==> src/rtl/div_pkg.sv <==
// Shared types and constants for the integer divide control block.
package div_pkg;

    typedef enum logic [1:0] {
        IDLE   = 2'd0,
        LAUNCH = 2'd1,
        WAIT   = 2'd2,
        DONE   = 2'd3
    } state_t;

    localparam int OP_REM = 1;
    localparam int OP_UNS = 0;

    localparam logic [31:0] INT32_MIN  = 32'h8000_0000;
    localparam logic [31:0] ALL_ONES32 = 32'hFFFF_FFFF;

endpackage

==> src/rtl/div_special.sv <==
// Detects divide-by-zero and signed overflow on prepared operands and
// produces the architecturally defined quotient/remainder for those cases.
module div_special
    import div_pkg::*;
#(
    parameter int XLEN = 64
) (
    input  logic [XLEN-1:0] a,
    input  logic [XLEN-1:0] b,
    input  logic            is_signed,
    input  logic            word,
    output logic            is_special,
    output logic [XLEN-1:0] sp_quot,
    output logic [XLEN-1:0] sp_rem
);

    localparam logic [XLEN-1:0] INT_MIN = {1'b1, {(XLEN-1){1'b0}}};

    logic div_zero;
    logic overflow;

    always_comb begin
        div_zero = word ? (b[31:0] == 32'h0) : (b == '0);
        overflow = 1'b0;
        if (is_signed) begin
            overflow = word ? (a[31:0] == INT32_MIN && b[31:0] == ALL_ONES32)
                            : (a == INT_MIN && b == '1);
        end
        is_special = div_zero | overflow;
        // Divide by zero takes priority; overflow returns the dividend as quotient.
        sp_quot    = div_zero ? '1 : a;
        sp_rem     = div_zero ? a  : '0;
    end

endmodule

==> src/rtl/div_ctrl.sv <==
// Execute-stage control for the RV64M divide unit: operand preparation,
// special-case resolution, iterative divider sequencing and writeback handshake.
module div_ctrl
    import div_pkg::*;
#(
    parameter int XLEN = 64
) (
    input  logic            clk,
    input  logic            reset,
    input  logic            flush,
    input  logic            in_valid,
    output logic            in_ready,
    input  logic [1:0]      in_op,
    input  logic            in_word,
    input  logic [XLEN-1:0] in_rs1,
    input  logic [XLEN-1:0] in_rs2,
    input  logic [4:0]      in_rd,
    output logic            out_valid,
    input  logic            out_ready,
    output logic [XLEN-1:0] out_data,
    output logic [4:0]      out_rd,
    output logic            div_in_valid,
    output logic [XLEN-1:0] div_a,
    output logic [XLEN-1:0] div_b,
    output logic            div_signed,
    output logic            div_flush,
    input  logic            div_result_valid,
    input  logic [XLEN-1:0] div_quotient,
    input  logic [XLEN-1:0] div_remainder
);

    state_t          state, state_nxt;
    logic [XLEN-1:0] prep_a, prep_b;
    logic            prep_signed;
    logic            sp_is;
    logic [XLEN-1:0] sp_quot, sp_rem;
    logic            accept;
    logic            op_rem, op_word;

    function automatic logic [XLEN-1:0] sel_result(input logic [XLEN-1:0] quot,
                                                   input logic [XLEN-1:0] rem_val,
                                                   input logic            rem,
                                                   input logic            word);
        logic [XLEN-1:0] v;
        v = rem ? rem_val : quot;
        // W results are always sign-extended from bit 31, even for unsigned ops.
        return word ? {{(XLEN-32){v[31]}}, v[31:0]} : v;
    endfunction

    always_comb begin
        prep_signed = !in_op[OP_UNS];
        prep_a      = in_rs1;
        prep_b      = in_rs2;
        if (in_word) begin
            if (prep_signed) begin
                prep_a = {{(XLEN-32){in_rs1[31]}}, in_rs1[31:0]};
                prep_b = {{(XLEN-32){in_rs2[31]}}, in_rs2[31:0]};
            end else begin
                prep_a = {{(XLEN-32){1'b0}}, in_rs1[31:0]};
                prep_b = {{(XLEN-32){1'b0}}, in_rs2[31:0]};
            end
        end
    end

    div_special #(.XLEN(XLEN)) u_special (
        .a          (prep_a),
        .b          (prep_b),
        .is_signed  (prep_signed),
        .word       (in_word),
        .is_special (sp_is),
        .sp_quot    (sp_quot),
        .sp_rem     (sp_rem)
    );

    always_ff @(posedge clk or posedge reset) begin
        if (reset) state <= IDLE;
        else       state <= state_nxt;
    end

    always_comb begin
        state_nxt    = state;
        in_ready     = (state == IDLE);
        out_valid    = (state == DONE);
        div_in_valid = (state == LAUNCH);
        div_flush    = flush;
        accept       = in_valid && (state == IDLE) && !flush;
        if (flush) begin
            state_nxt = IDLE;
        end else begin
            case (state)
                IDLE:    if (in_valid) state_nxt = sp_is ? DONE : LAUNCH;
                LAUNCH:  state_nxt = WAIT;
                WAIT:    if (div_result_valid) state_nxt = DONE;
                DONE:    if (out_ready) state_nxt = IDLE;
                default: state_nxt = IDLE;
            endcase
        end
    end

    always_ff @(posedge clk or posedge reset) begin
        if (reset) begin
            div_a      <= '0;
            div_b      <= '0;
            div_signed <= 1'b0;
            op_rem     <= 1'b0;
            op_word    <= 1'b0;
            out_rd     <= '0;
            out_data   <= '0;
        end else if (accept) begin
            div_a      <= prep_a;
            div_b      <= prep_b;
            div_signed <= prep_signed;
            op_rem     <= in_op[OP_REM];
            op_word    <= in_word;
            out_rd     <= in_rd;
            if (sp_is) out_data <= sel_result(sp_quot, sp_rem, in_op[OP_REM], in_word);
        end else if (state == WAIT && div_result_valid && !flush) begin
            out_data <= sel_result(div_quotient, div_remainder, op_rem, op_word);
        end
    end

endmodule

==> config.mk <==
export PLATFORM = asap7
export DESIGN_NAME = div_ctrl
export DESIGN_NICKNAME = d
export VERILOG_FILES = /design/src/rtl/div_pkg.sv /design/src/rtl/div_special.sv /design/src/rtl/div_ctrl.sv
export SDC_FILE = /design/constraint.sdc
export NUM_CORES = 1
export LEC_CHECK = 0
export BUFFER_PORTS_ARGS = -buffer_cell BUFx2_ASAP7_75t_R
export CAP_MARGIN = 40
export CORE_MARGIN = 1
export CORE_UTILIZATION = 57
export CORNER = TC
export DETAILED_ROUTE_END_ITERATION = 12
export PLACE_DENSITY = 0.89
export REMOVE_ABC_BUFFERS = 1
export SLEW_MARGIN = 15
export SYNTH_ARGS = -nofsm -noshare
export SYNTH_HDL_FRONTEND = slang
export SYNTH_SLANG_ARGS = --single-unit
export TNS_END_PERCENT = 30
==> constraint.sdc <==
# times in ps, capacitances in fF
create_clock -name clk -period 1345 [get_ports clk]
set_input_delay 201.75 -clock clk [delete_from_list [all_inputs] [get_ports clk]]
set_output_delay 201.75 -clock clk [all_outputs]
set_load 2 [all_outputs]
**Word-level counts from Yosys, hierarchy flattened**

Index checks and enable logic that the tools add are counted.

- Bits of input ports: 270
- Logic and storage cells: 56
- Flip-flop bits (word level): 202
- Output and inout bits: 202

- Multiplexer cells: 22
- Bitwise gates (word level): 1
- Reduce and logical (&&, ||, !) cells: 14
- Equality and inequality tests: 11

Operators with widths:

| cell | number |
|---|---|
| $mux 64 | 13 |
| $eq 64x64->1 const B | 2 |
| $eq 32x32->1 const B | 2 |
| $logic_not 64->1 | 1 |
| $logic_not 32->1 | 1 |
| $mux 2 | 5 |
| $pmux 2 s4 | 1 |
| $logic_and 1x1->1 | 6 |
| $ne 3x3->1 const B | 2 |
| $eq 2x2->1 const B | 2 |
| $mux 1 | 3 |
| $ne 3x2->1 const B | 1 |
| $reduce_and 3->1 | 1 |
| $eq 2x1->1 const B | 1 |
| $logic_not 1->1 | 2 |
| $logic_not 2->1 | 1 |
| $ne 2x2->1 const B | 1 |
| $reduce_and 2->1 | 1 |
| $reduce_bool 2->1 | 1 |
| $or 1x1->1 | 1 |

**Longest topological paths before layout**

Gate-level depths: netlist of the first run.

- Depth after elaboration: 11
- Mapped depth: 11
- Gate-level depth less buffers: 8

**Hierarchy**

Synthesis of the first run repeated with hierarchy kept, for this count alone.

- Cell total of the unflattened synthesis: 1578
- Area, all modules: 199.644 µm²

Modules (own cells, without submodules):

| module | area each (µm²) | sequential area each (µm²) | times used | cells each |
|---|---|---|---|---|
| div_ctrl | 174.756 | 76.574 | 1 | 1351 |
| div_special | 24.888 | 0.000 | 1 | 227 |

**Worst setup path before layout of the first run**

OpenSTA, ideal clock, no wires.

- Path type: input-to-reg
- Start point: input port in_rs2[15]
- End point: register out_data[42]
- Setup time: 23.4 ps
- Path buffers: 1
- Data arrival time: 493.9 ps
- Stages: 9
- Data required time: 1321.6 ps
- Slack: 827.6 ps
- Path through: OR4x1 -> OR5x1 -> OR3x1 -> OR4x1 -> MAJx2 -> OR2x6 -> BUFx6f -> OA211x2 -> AOI21x1

- Longest elaborated chain between the ends: 9
- Elaborated cells on any way between the ends: 20
- Those cells by class: eq/ne: 3; mux: 11; bitwise: 1; reduce/logical: 5

Ends and longest elaborated chain:

| what | RTL line | RTL |
|---|---|---|
| start, declared | div_ctrl.sv:16 | `input logic [XLEN-1:0] in_rs2,` |
| $mux 64 | div_ctrl.sv:55 | `if (prep_signed) begin` |
| $mux 64 * | div_ctrl.sv:54 | `if (in_word) begin` |
| $eq 64x64->1, or another cell as far along | div_special.sv:27 | `: (a == INT_MIN && b == '1);` |
| $logic_and 1x1->1, or another cell as far along | div_special.sv:27 |  |
| $mux 1, or another cell as far along | div_special.sv:26 | `overflow = word ? (a[31:0] == INT32_MIN && b[31:0] == ALL_ONES32)` |
| $mux 1 or $mux 64 (tied branches) | div_special.sv:25, div_ctrl.sv:45 |  |
| $or 1x1->1 or $mux 64 (tied branches) | div_special.sv:29, div_ctrl.sv:47 |  |
| $ne 2x2->1 (no line) or $mux 64 (tied branches) | - |  |
| $reduce_and 2->1 (no line) or $mux 64 (tied branches) | - |  |
| end signal, assigned | div_ctrl.sv:116 | `if (sp_is) out_data <= sel_result(sp_quot, sp_rem, in_op[OP_REM], in_word);` |
| end signal, assigned | div_ctrl.sv:118 | `out_data <= sel_result(div_quotient, div_remainder, op_rem, op_word);` |
| end, declared | div_ctrl.sv:20 | `output logic [XLEN-1:0] out_data,` |

Every way passes the cells marked *; elsewhere a longest branch is shown, timed or not. The select of a mux whose other input is x is not followed.
A chain may end at the register's enable or synchronous reset.

**Final worst setup path of the first run**

- Start point: input port in_word
- End point: register out_data[31]

- Longest elaborated chain between the ends: 8
- Elaborated cells on any way between the ends: 22
- Those cells by class: eq/ne: 5; mux: 11; bitwise: 1; reduce/logical: 5

Ends and longest elaborated chain:

| what | RTL line | RTL |
|---|---|---|
| start, declared | div_ctrl.sv:14 | `input logic in_word,` |
| $mux 64 | div_ctrl.sv:54 |  |
| $eq 64x64->1, or another cell as far along | div_special.sv:27 |  |
| $logic_and 1x1->1, or another cell as far along | div_special.sv:27 |  |
| $mux 1, or another cell as far along | div_special.sv:26 |  |
| $mux 1 or $mux 64 (tied branches) | div_special.sv:25, div_ctrl.sv:45 |  |
| $or 1x1->1 or $mux 64 (tied branches) | div_special.sv:29, div_ctrl.sv:47 |  |
| $ne 2x2->1 (no line) or $mux 64 (tied branches) | - |  |
| $reduce_and 2->1 (no line) or $mux 64 (tied branches) | - |  |

Parallel ways exist; a longest one is shown, timed or not. The select of a mux whose other input is x is not followed.

==> metrics.md, run 1 <==
| Metric | Value |
|---|---|
| Run status | finished, violations left |
| Failing checks | max-slew violations |
| Register area | 76.6 µm² |
| GR Util M3 | 0.302 |
| Routed Antenna Nets | 0 |
| Crit path capture type | flop |
| DRC Markers | 0 |
| Hold Buf Count CTS | 0 |
| Ports | 472 |
| Maximum fanout along the worst path | 66 |
| RSZ-0062 raised after global routing | false |
| Port bufs | 471 |
| Final hold viol count | 0 |
| Drt via density | 7.47 |
| Setup Skew | 5.15 ps |
| Die X-Extent | 19.8 µm |
| ANT cells | 0 |
| Post-CTS Setup Inserts | 0 |
| Syn avg cell area | 0.129 µm² |
| Length of routed wiring on M2 | 1550 µm |
| Leakage | 0.164 µW |
| CTS buffer count | 25 |
| Via count | 16100 |
| Most frequent cells in the layout | BUFx2 (481), INVx1 (241), DFFASRHQNx1 (202), TIEHIx1 (202) |
| M4 global-route usage | 0.0538 |
| CTS tree | done |
| Slew @ Worst Pin | 322 ps |
| First-pass GRT wire length | 7650 µm |
| Worst path required time | 1418 ps |
| Vias in the first global route | 14500 |
| Proportion of layout cells with a drive suffix above 1 | 0.489 |
| Gr usage total | 0.152 |
| Synth Instances | 1399 |
| Yosys reg bits | 202 |
| M4 wire len | 886 µm |
| Setup TNS | 0 ps |
| Synth top area share | 0.425 |
| CTS root buffer | BUFx4 |
| Routed wl M3 | 2380 µm |
| Initial Util | 0.580 |
| Slew headroom | -0.00752 |
| Post-synth cell types | 29 |
| GP Congestion | 0.625 |
| Commonest non-fill, non-tap cell in the layout | BUFx2 |
| Largest area contributor in the netlist | DFFASRHQNx1 |
| Max Freq | 1.28 GHz |
| H-tree depth | 1 |
| Clk buf depth | 3 |
| Congestion Overflow GR | 0 |
| Startpoint type of the worst setup path | input pin |
| M2 GRT Util | 0.346 |
| Hpwl dp | 3740 µm |
| Period utilization | 0.581 |
| Fill cells | 1617 |
| Chip height | 19.8 µm |
| Maxcap violations | 0 |
| Row count | 65 |
| Core footprint | 311 µm² |
| Setup violators final | 0 |
| Worst IR drop on VDD | 0.00103 V |
| Syn Std Cell Area | 180 µm² |
| Min-Delay Path Class | reg -> reg |
| P per Cell Area | 3380 mW/mm² |
| Cts repair resizes | 0 |
| GRT Max-Usage Layer | M2 |
| Clock slew at reported path FFs | 15 ps |
| Post-layout util | 0.732 |
| Crit path DAT | 855 ps |
| DR WL/cell | 2.38 µm |
| Crit path time final | 782 ps |
| # nets final | 2274 |
| Number of clock sinks | 202 |
| Die area | 391 µm² |
| Multi-input gate area | 84.0 µm² |
| Slew Viols, Final | 12 |
| Initial DRC count | 594 |
| Yosys warning count | 1 |
| Initial DRT Pass Iterations | 4 |
| Setup CP Type | in -> reg |
| Worst-Skew Late Latency | 95 ps |
| Routed WL | 5110 µm |
| Synth-to-layout area growth | 26.3% |
| Top post-synthesis cells by area | DFFASRHQNx1 (42%), OA211x2 (8.5%), OA21x2 (7.2%) |
| Sequential share of the synthesized area | 0.425 |
| Largest net degree at the start of global routing | 124 |
-- metrics by stage --
| step | power (µW) | instance area (µm²) | hold slack (ps) | setup slack, ps | instances |
|---|---|---|---|---|---|
| floorplan | 515 | 180 | 55.2 | 70.9 | 1486 |
| global placement | 614 | 220 | 57.2 | 498 | 2099 |
| detailed placement | 621 | 221 | 58.1 | 498 | 2102 |
| CTS | 767 | 227 | 58.7 | 594 | 2145 |
| global route | 792 | 228 | 60.2 | 557 | 2150 |
| finish | 770 | 228 | 59.0 | 563 | 2150 |
-- final cells by class --
| cell class | instances | area share |
|---|---|---|
| clock buffers | 42 | 0.0270 |
| clock inverters | 1 | 0.000320 |
| inverters | 245 | 0.0475 |
| multi-input cells | 837 | 0.369 |
| flip-flops and latches | 202 | 0.336 |
| well taps | 130 | 0.0167 |
| tie cells | 202 | 0.0388 |
| repair buffers | 491 | 0.164 |
-- path summary, 6_finish.rpt --
check | cells past startpoint | endpoint | from | slack [ps]
setup / recovery | 11 | out_data[31] | in_word | 563
hold / removal | 1 | div_b[56] | div_b[56] | 59
setup reg to reg | 7 | out_data[31] | state[0] | 646
hold reg to reg | 1 | div_b[56] | div_b[56] | 59
max in group asynchronous | 4 | div_b[9] | reset | 1003
min in group asynchronous | 2 | out_rd[4] | reset | 139
-- flip-flops by register name, summed over array words and instances, names as in the netlist --
name        flops
div_a          64
div_b          64
div_signed      1
op_rem          1
op_word         1
out_data       64
out_rd          5
state           2
-- cells in the mapped netlist (all sizes together) --
library cell,instances
NAND2,18
OA211,131
BUF,114
AND5,5
NOR2,4
OR5,10
INV,245
AO221,2
AND2,84
AOI22,10
OA21,128
AND3,7
AND4,10
AOI211,1
OR3,62
AO21,131
MAJ,1
OA31,1
AOI21,67
TIEHI,1
DFFASRHQN,202
OR2,104
OR4,24
AO211,1
OAI21,36
-- critical path: stages --
cell and delay, ps:
BUFx2 17, BUFx3 54, AND3x1 105, AOI21x1 24
OR5x1 49, OA21x2 25, OA21x2 23, BUFx3 61
OAI21x1 107, BUFx3 98, AO21x1 34
-- report_power, final --
group	total (µW)	switching [µW]	internal, µW
logic	353	174	178
registers	270	24.4	246
clock network	147	62.8	84.3
-- cell families after synthesis --
group / count (synthesis) / synth area share
buf+inv: 359 / 0.109
simple gates: 328 / 0.165
compound gates: 508 / 0.301
flops: 202 / 0.425
fa+ha+maj: 1 / 0.000728
other cells: 1 / 0.000243
-- layer usage --
| layer | share of wire | vias up |
|---|---|---|
| M4 | 0.17 | 294 |
| M5 | 0.057 | 0 |
| M2 | 0.30 | 8390 |
| M3 | 0.47 | 1676 |
| M6 | 0 | 0 |
| M1 | - | 5698 |
| M7 | 0 | - |
Power figures use the tool's default switching activity.
==> inputs of run 2 (changes only) <==
ABC_AREA = 1   (was not set)
CORE_UTILIZATION = 55   (was 57)
PLACE_DENSITY = 0.83   (was 0.89)
clock period = 750 ps   (was 1345 ps; I/O delays follow)
==> metrics.md, run 2 <==
| Metric | Value |
|---|---|
| Run status | complete, no violations |
| Congestion Overflow GR | 0 (unchanged) |
| Via count | 18400 (+15%) |
| Prevailing post-synth register cell | DFFASRHQNx1 |
| Top post-synthesis cells by area | DFFASRHQNx1 (33%), NAND2x2 (12%), NAND2x1 (8.4%) |
| ANT cells | 0 (unchanged) |
| Proportion of layout cells with a drive suffix above 1 | 0.346 (-0.143) |
| Slew @ Worst Pin | 211 ps (-111 ps) |
| Chip height | 22.4 µm (+13%) |
| R2r worst-path depth | 10 (+3) |
| Leakage | 0.203 µW (+23%) |
| Initial DRC count | 365 (-39%) |
| H-tree depth | 1 (unchanged) |
| First-pass GRT wire length | 9210 µm (+20%) |
| Post-CTS Setup Inserts | 0 (unchanged) |
| Crit path buffers/inverters | 3 (-1) |
| Setup Skew | 7.94 ps (+2.78 ps) |
| Hold Buf Count CTS | 0 (unchanged) |
| Regs by FF count | div_a (64), div_b (64), out_data (64) |
| Die X-Extent | 22.4 µm (+13%) |
| Reg-to-reg slack, setup | 209 ps (-438 ps) |
| Gr usage total | 0.142 (-0.0104) |
| Core footprint | 412 µm² (+33%) |
| Port bufs | 471 (unchanged) |
| Routed Antenna Nets | 0 (unchanged) |
| Worst IR drop on VDD | 0.00257 V (+150%) |
| Top-count cell post-synth | INVx1 |
| Post-synthesis adder-cell area fraction | 0 (-0.000728) |
| # nets final | 2690 (+18%) |
| Sequential group share of total power | 0.293 (-0.058) |
| Worst-path cell chain | BUFx2, BUFx3, NAND2x2, NOR2x2, NOR2x1, NAND3x1, NOR3x1, NAND2x2, NOR3x1, OAI21x1, BUFx3, NAND2x1, NAND2x2, NAND2x2 |
| Synth Instances | 1813 (+30%) |
| Largest family of logic cells by synthesized area | simple AND/OR/NAND/NOR gates |
| Row count | 75 (+15%) |
| Initial Util | 0.555 (-0.0246) |
| Crit path capture type | flop |
| Final hold viol count | 0 (unchanged) |
| Routed wl M3 | 2920 µm (+23%) |
| Post-Layout Inst Area | 278 µm² (+22%) |
| Routed WL | 5990 µm (+17%) |
| Xor/xnor cell area share of the yosys netlist | 0 (unchanged) |
| Yosys warning count | 1 (unchanged) |
| Syn avg cell area | 0.126 µm² (-2.0%) |
| Hold EP | out_rd[0] |
| Setup TNS | 0 ps (unchanged) |
| Startpoint type of the worst setup path | input pin |
| Hold Crit Start | in_rd[0] |
| Length of routed wiring on M2 | 1940 µm (+25%) |
| Clock power share | 0.151 (-0.040) |
| Hpwl dp | 4550 µm (+22%) |
| Worst path required time | 841 ps (-577 ps) |
| Crit path DAT | 647 ps (-208 ps) |
| Maximum fanout along the worst path | 30 (-55%) |
| CTS tree | done |
| Setup CP Type | in -> reg |
| Final std cells w/o fill | 2590 (+20%) |
| Syn Std Cell Area | 229 µm² (+27%) |
| Synth-to-layout area growth | 21.4% |
| CTS buffer count | 26 (+4.0%) |
| Psw | 831 µW (+220%) |
| Max incr delay on CP | 93 ps (-15 ps) |
| Top delay family on crit path | simple AND/OR/NAND/NOR gates |
| Post-synth ARST share | 1.00 (unchanged) |
| Die area | 502 µm² (+28%) |
| Min-Delay Path Class | in -> reg |
| P per Cell Area | 7170 mW/mm² (+110%) |
| GP Congestion | 0.579 (-7.3%) |
| Setup violators final | 0 (unchanged) |
| Clk buf depth | 3 (unchanged) |
| Post-synth cell types | 30 (+3.4%) |
| Crit path time final | 556 ps |
| CTS root buffer | BUFx4 |
| Cts repair resizes | 0 (unchanged) |
| Placed Area | 269 µm² (+22%) |
| Largest area contributor in the netlist | DFFASRHQNx1 |
| Yosys reg bits | 202 (unchanged) |
| Sw Share | 0.417 (+0.0774) |
| Slew headroom | 0.341 (+0.348) |
| Initial DRT Pass Iterations | 4 (unchanged) |
| Vias in the first global route | 17400 (+20%) |
| Commonest non-fill, non-tap cell in the layout | BUFx2 |
| Placed insts | 2536 (+21%) |
| Reg-to-reg startpoint | state[1] |
| Internal power | 1160 µW (+130%) |
| R2R Path End | out_data[56] |
| Maxcap violations | 0 (unchanged) |
| Drt via density | 7.10 (-4.9%) |
| Worst path slowest cell | OAI21x1 |
| Max Freq | 1.80 GHz |
| DRC Markers | 0 (unchanged) |
| Sequential share of the synthesized area | 0.334 (-0.0903) |
| Most frequent cells in the layout | BUFx2 (482), INVx1 (252), NAND2x1 (219) |
| Compound-Gate Fraction of Synth Area | 0.246 (-0.0548) |
| Logic pwr share | 0.555 (+0.097) |
| Ports | 472 (unchanged) |
| Post-synth top cells | INVx1 (256), NAND2x1 (219), DFFASRHQNx1 (202) |
| DR WL/cell | 2.31 µm (-2.6%) |
| WHS Path Cells | 3 (+2) |
| Synth top area share | 0.334 (-0.0903) |
| Largest net degree at the start of global routing | 178 (+44%) |
| RSZ-0062 raised after global routing | false |
| Slew Viols, Final | 0 (-12) |
| Post-synthesis simple-gate area fraction | 0.315 (+0.151) |
| Worst-Skew Late Latency | 102 ps (+7 ps) |
| Clock slew at reported path FFs | 17 ps (+2 ps) |
| Period utilization | 0.742 |
| Number of clock sinks | 202 (unchanged) |
| M4 wire len | 806 µm (-9.0%) |
| Crit-path most repeated cell | NAND2x2 |
run 2: changes by cell type after synthesis, moves of 103 or more:
cell	previous run	this run
NAND2x1	18	219
NAND2x2	0	183
NOR2x1	4	135
OA211x2	131	0
OAI21x1	36	148
OR2x2	103	0
run 2: worst register-to-register path, stage delays in order, from the launching register on:
cell	delay (ps)
DFFASRHQNx1	78
AND2x2	69
AND2x2	54
INVx3	38
AO21x1	42
NOR3x1	23
OAI21x1	93
BUFx3	71
NAND2x1	32
NAND2x2	21
NAND2x2	11
run 2: how the worst max path moves through the flow:
stage,startpoint,to,cells past startpoint
after floorplan,flush,out_data[16],6
final,in_word,out_data[56],14
after detailed placement,in_word,out_data[56],14
after global placement,in_word,out_data[38],16
after CTS,in_word,out_data[56],14
after global routing,in_word,out_data[56],14
run 2: routing by layer:
layer | share of wire | track usage
M2 | 0.32 | 0.314
M3 | 0.49 | 0.290
M4 | 0.13 | 0.0452
M5 | 0.055 | 0.0449
M6 | 0 | 0
M7 | 0 | 0
run 2: power by group through the flow:
stage / Combinational, µW / Clock [µW] / Sequential (µW)
3_5_place_dp: 1100 / 0 / 598
5_1_grt: 1160 / 313 / 592
2_1_floorplan: 820 / 0 / 599
4_1_cts: 1100 / 302 / 591
3_3_place_gp: 1070 / 0 / 595
6_report: 1110 / 301 / 585
run 2: through the flow:
stage	setup slack [ps]	hold slack (ps)	utilization	power, µW
final	194	42.6	0.674	1990
after global routing	187	35.0	0.674	2060
after CTS	212	38.4	0.671	1990
after detailed placement	107	58.3	0.653	1690
after global placement	112	58.2	0.647	1670
after floorplan	-1159	56.1	-	1420
run 2: cell families (layout without fill, tap and decap cells):
kind of cell | Yosys count | in the layout
other | 1 | 202
AO/OA/AOI/OAI | 537 | 537
flip-flops | 202 | 202
buffers and inverters | 388 | 814
AND/OR/NAND/NOR | 685 | 685
run 2: layout make-up:
class / count / area [µm²]
fillers: 2241 / 134
multi-input cells: 1222 / 128
flip-flops and latches: 202 / 76.6
repair buffers: 507 / 40.8
inverters: 259 / 11.5
tie cells: 202 / 8.84
clock buffers: 46 / 7.09
well taps: 150 / 4.37
clock inverters: 2 / 0.175
==> inputs of run 3 (changes only) <==
CORE_UTILIZATION = 50   (was 55)
PLACE_DENSITY = 0.8   (was 0.83)
clock period = 490 ps   (was 750 ps; I/O delays follow)
==> metrics.md, run 3 (synthesis gave the netlist of run 2 again) <==
| Metric | Value |
|---|---|
| Internal power | 1710 µW (+47%) |
| Psw | 1280 µW (+53%) |
| Synth-to-layout area growth | 20.7% |
| Maxcap violations | 0 (unchanged) |
| Crit-path most repeated cell | NAND2x1 |
| # nets final | 2691 (+0.037%) |
| Setup CP Type | in -> reg |
| CTS tree | done |
| Crit path buffers/inverters | 4 (+1) |
| ANT cells | 0 (unchanged) |
| Maximum fanout along the worst path | 37 (+23%) |
| Number of clock sinks | 202 (unchanged) |
| Post-Layout Inst Area | 276 µm² (-0.58%) |
| Max Freq | 2.31 GHz |
| Worst-path cell chain | BUFx2, BUFx3, NAND3x2, OAI21x1, INVx1, NAND2x1, NOR3x1, NAND2x1, OAI21x1, AOI21x1, OAI21x1, BUFx24, NAND2x1, NAND2x1 |
| Reg-to-reg startpoint | state[0] |
| Drt via density | 7.08 (-0.23%) |
| Setup TNS | 0 ps (unchanged) |
| Hold Buf Count CTS | 0 (unchanged) |
| Hpwl dp | 4660 µm (+2.5%) |
| Leakage | 0.201 µW (-0.71%) |
| First-pass GRT wire length | 9410 µm (+2.2%) |
| Min-Delay Path Class | in -> async |
| Startpoint type of the worst setup path | input pin |
| Routed WL | 6080 µm (+1.5%) |
| Slew @ Worst Pin | 239 ps (+28.2 ps) |
| Die X-Extent | 23.4 µm (+4.4%) |
| Initial DRT Pass Iterations | 4 (unchanged) |
| Fill cells | 2370 (+5.8%) |
| Commonest non-fill, non-tap cell in the layout | BUFx2 |
| Placed Area | 271 µm² (+0.55%) |
| P per Cell Area | 10800 mW/mm² (+51%) |
| Port bufs | 471 (unchanged) |
| Row count | 78 (+4.0%) |
| CTS buffer count | 14 (-46%) |
| Via count | 18300 (-0.42%) |
| Slew Viols, Final | 0 (unchanged) |
| Die area | 548 µm² (+9.1%) |
| Routed Antenna Nets | 0 (unchanged) |
| Regs by FF count | div_a (64), div_b (64), out_data (64) |
| Congestion Overflow GR | 0 (unchanged) |
| Ports | 472 (unchanged) |
| Logic pwr share | 0.565 (+0.010) |
| Setup violators final | 0 (unchanged) |
| Vias in the first global route | 17200 (-1.1%) |
| Initial Util | 0.510 (-0.0457) |
| Worst-Skew Late Latency | 82 ps (-20 ps) |
| Run status | complete, no violations |
| Final hold viol count | 0 (unchanged) |
| Setup Skew | 6.90 ps (-1.03 ps) |
| Sw Share | 0.428 (+0.0104) |
| Worst path required time | 548 ps (-292 ps) |
| Gr usage total | 0.131 (-0.0102) |
| Crit path time final | 433 ps |
| GP Congestion | 0.565 (-2.5%) |
| Crit path DAT | 492 ps (-155 ps) |
| DR WL/cell | 2.35 µm (+1.6%) |
| Sequential group share of total power | 0.298 (+0.005) |
| Cts repair resizes | 0 (unchanged) |
| Max incr delay on CP | 56 ps (-37 ps) |
| Reg-to-reg slack, setup | 98 ps (-110 ps) |
| Top delay family on crit path | buffers and inverters |
| Worst path slowest cell | BUFx3 |
| CTS root buffer | BUFx8 |
| Clock power share | 0.136 (-0.015) |
| H-tree depth | 1 (unchanged) |
| Clock slew at reported path FFs | 17 ps (about the same) |
| Post-CTS Setup Inserts | 0 (unchanged) |
| Chip height | 23.4 µm (+4.4%) |
| Worst IR drop on VDD | 0.00763 V (+200%) |
| RSZ-0062 raised after global routing | false |
| Initial DRC count | 337 (-7.7%) |
| Core footprint | 449 µm² (+9.0%) |
| Period utilization | 0.885 |
| DRC Markers | 0 (unchanged) |
| Worst Setup SP | in_word |
| Largest net degree at the start of global routing | 106 (-40%) |
| Crit path capture type | flop |
| Proportion of layout cells with a drive suffix above 1 | 0.343 (-0.00296) |
| Clk buf depth | 3 (unchanged) |
| Slew headroom | 0.252 (-0.0882) |
| Most frequent cells in the layout | BUFx2 (473), INVx1 (252), NAND2x1 (219) |
run 3: cell count changes in the layout (fill, tap and decap cells not counted), sizes merged:
cell,previous run,this run
BUF,553,539
INV,261,263
CKINVDC,0,1
run 3: cell type report:
type	instances	area [µm²]	area share
tap	156	4.55	0.0165
sequential	202	76.6	0.277
inverter	259	11.5	0.0417
tie	202	8.84	0.0320
multi-input combinational	1222	128	0.465
clock inverter	5	0.729	0.00264
timing repair buffer	520	40.7	0.147
clock buffer	19	4.90	0.0177
run 3: worst paths after layout:
kind / cells past startpoint / endpoint
max reg2reg: 9 / out_data[62]
max in group asynchronous: 3 / div_a[21]
min: 2 / out_rd[2]
min in group clk: 3 / out_rd[1]
max: 14 / out_data[19]
min reg2reg: 1 / div_b[57]
run 3: metrics by stage:
step	std cells	hold slack, ps	setup WS (ps)	power (µW)	utilization
floorplan	1885	56.1	-1401	2170	-
global placement	2561	58.4	20.1	2570	0.602
detailed placement	2561	58.0	13.8	2590	0.602
CTS	2585	19.0	98.8	2990	0.615
global route	2585	8.85	49.9	3090	0.615
finish	2585	9.18	56.6	2980	0.615
run 3: per-layer routing:
layer | global-route usage | wire length [µm] | vias up
M5 | 0.0397 | 323 | 2
M1 | - | - | 6756
M3 | 0.264 | 2910 | 1456
M7 | 0 | 0 | -
M4 | 0.0434 | 788 | 312
M2 | 0.297 | 2060 | 9783
M6 | 0 | 0 | 2
run 3: worst reg2reg max path, delay by kind of cell, from the launching register on:
| family | cells | stage delay [ps] |
|---|---|---|
| AO/OA/AOI/OAI | 2 | 115 |
| buffers and inverters | 2 | 69 |
| flip-flops | 1 | 76 |
| AND/OR/NAND/NOR | 5 | 112 |
run 3: power by group through the flow:
stage	Clock [µW]	Sequential, µW	Combinational (µW)
final	407	890	1690
after CTS	409	891	1690
after global placement	0	896	1670
after global routing	424	901	1770
after floorplan	0	917	1260
after detailed placement	0	901	1690
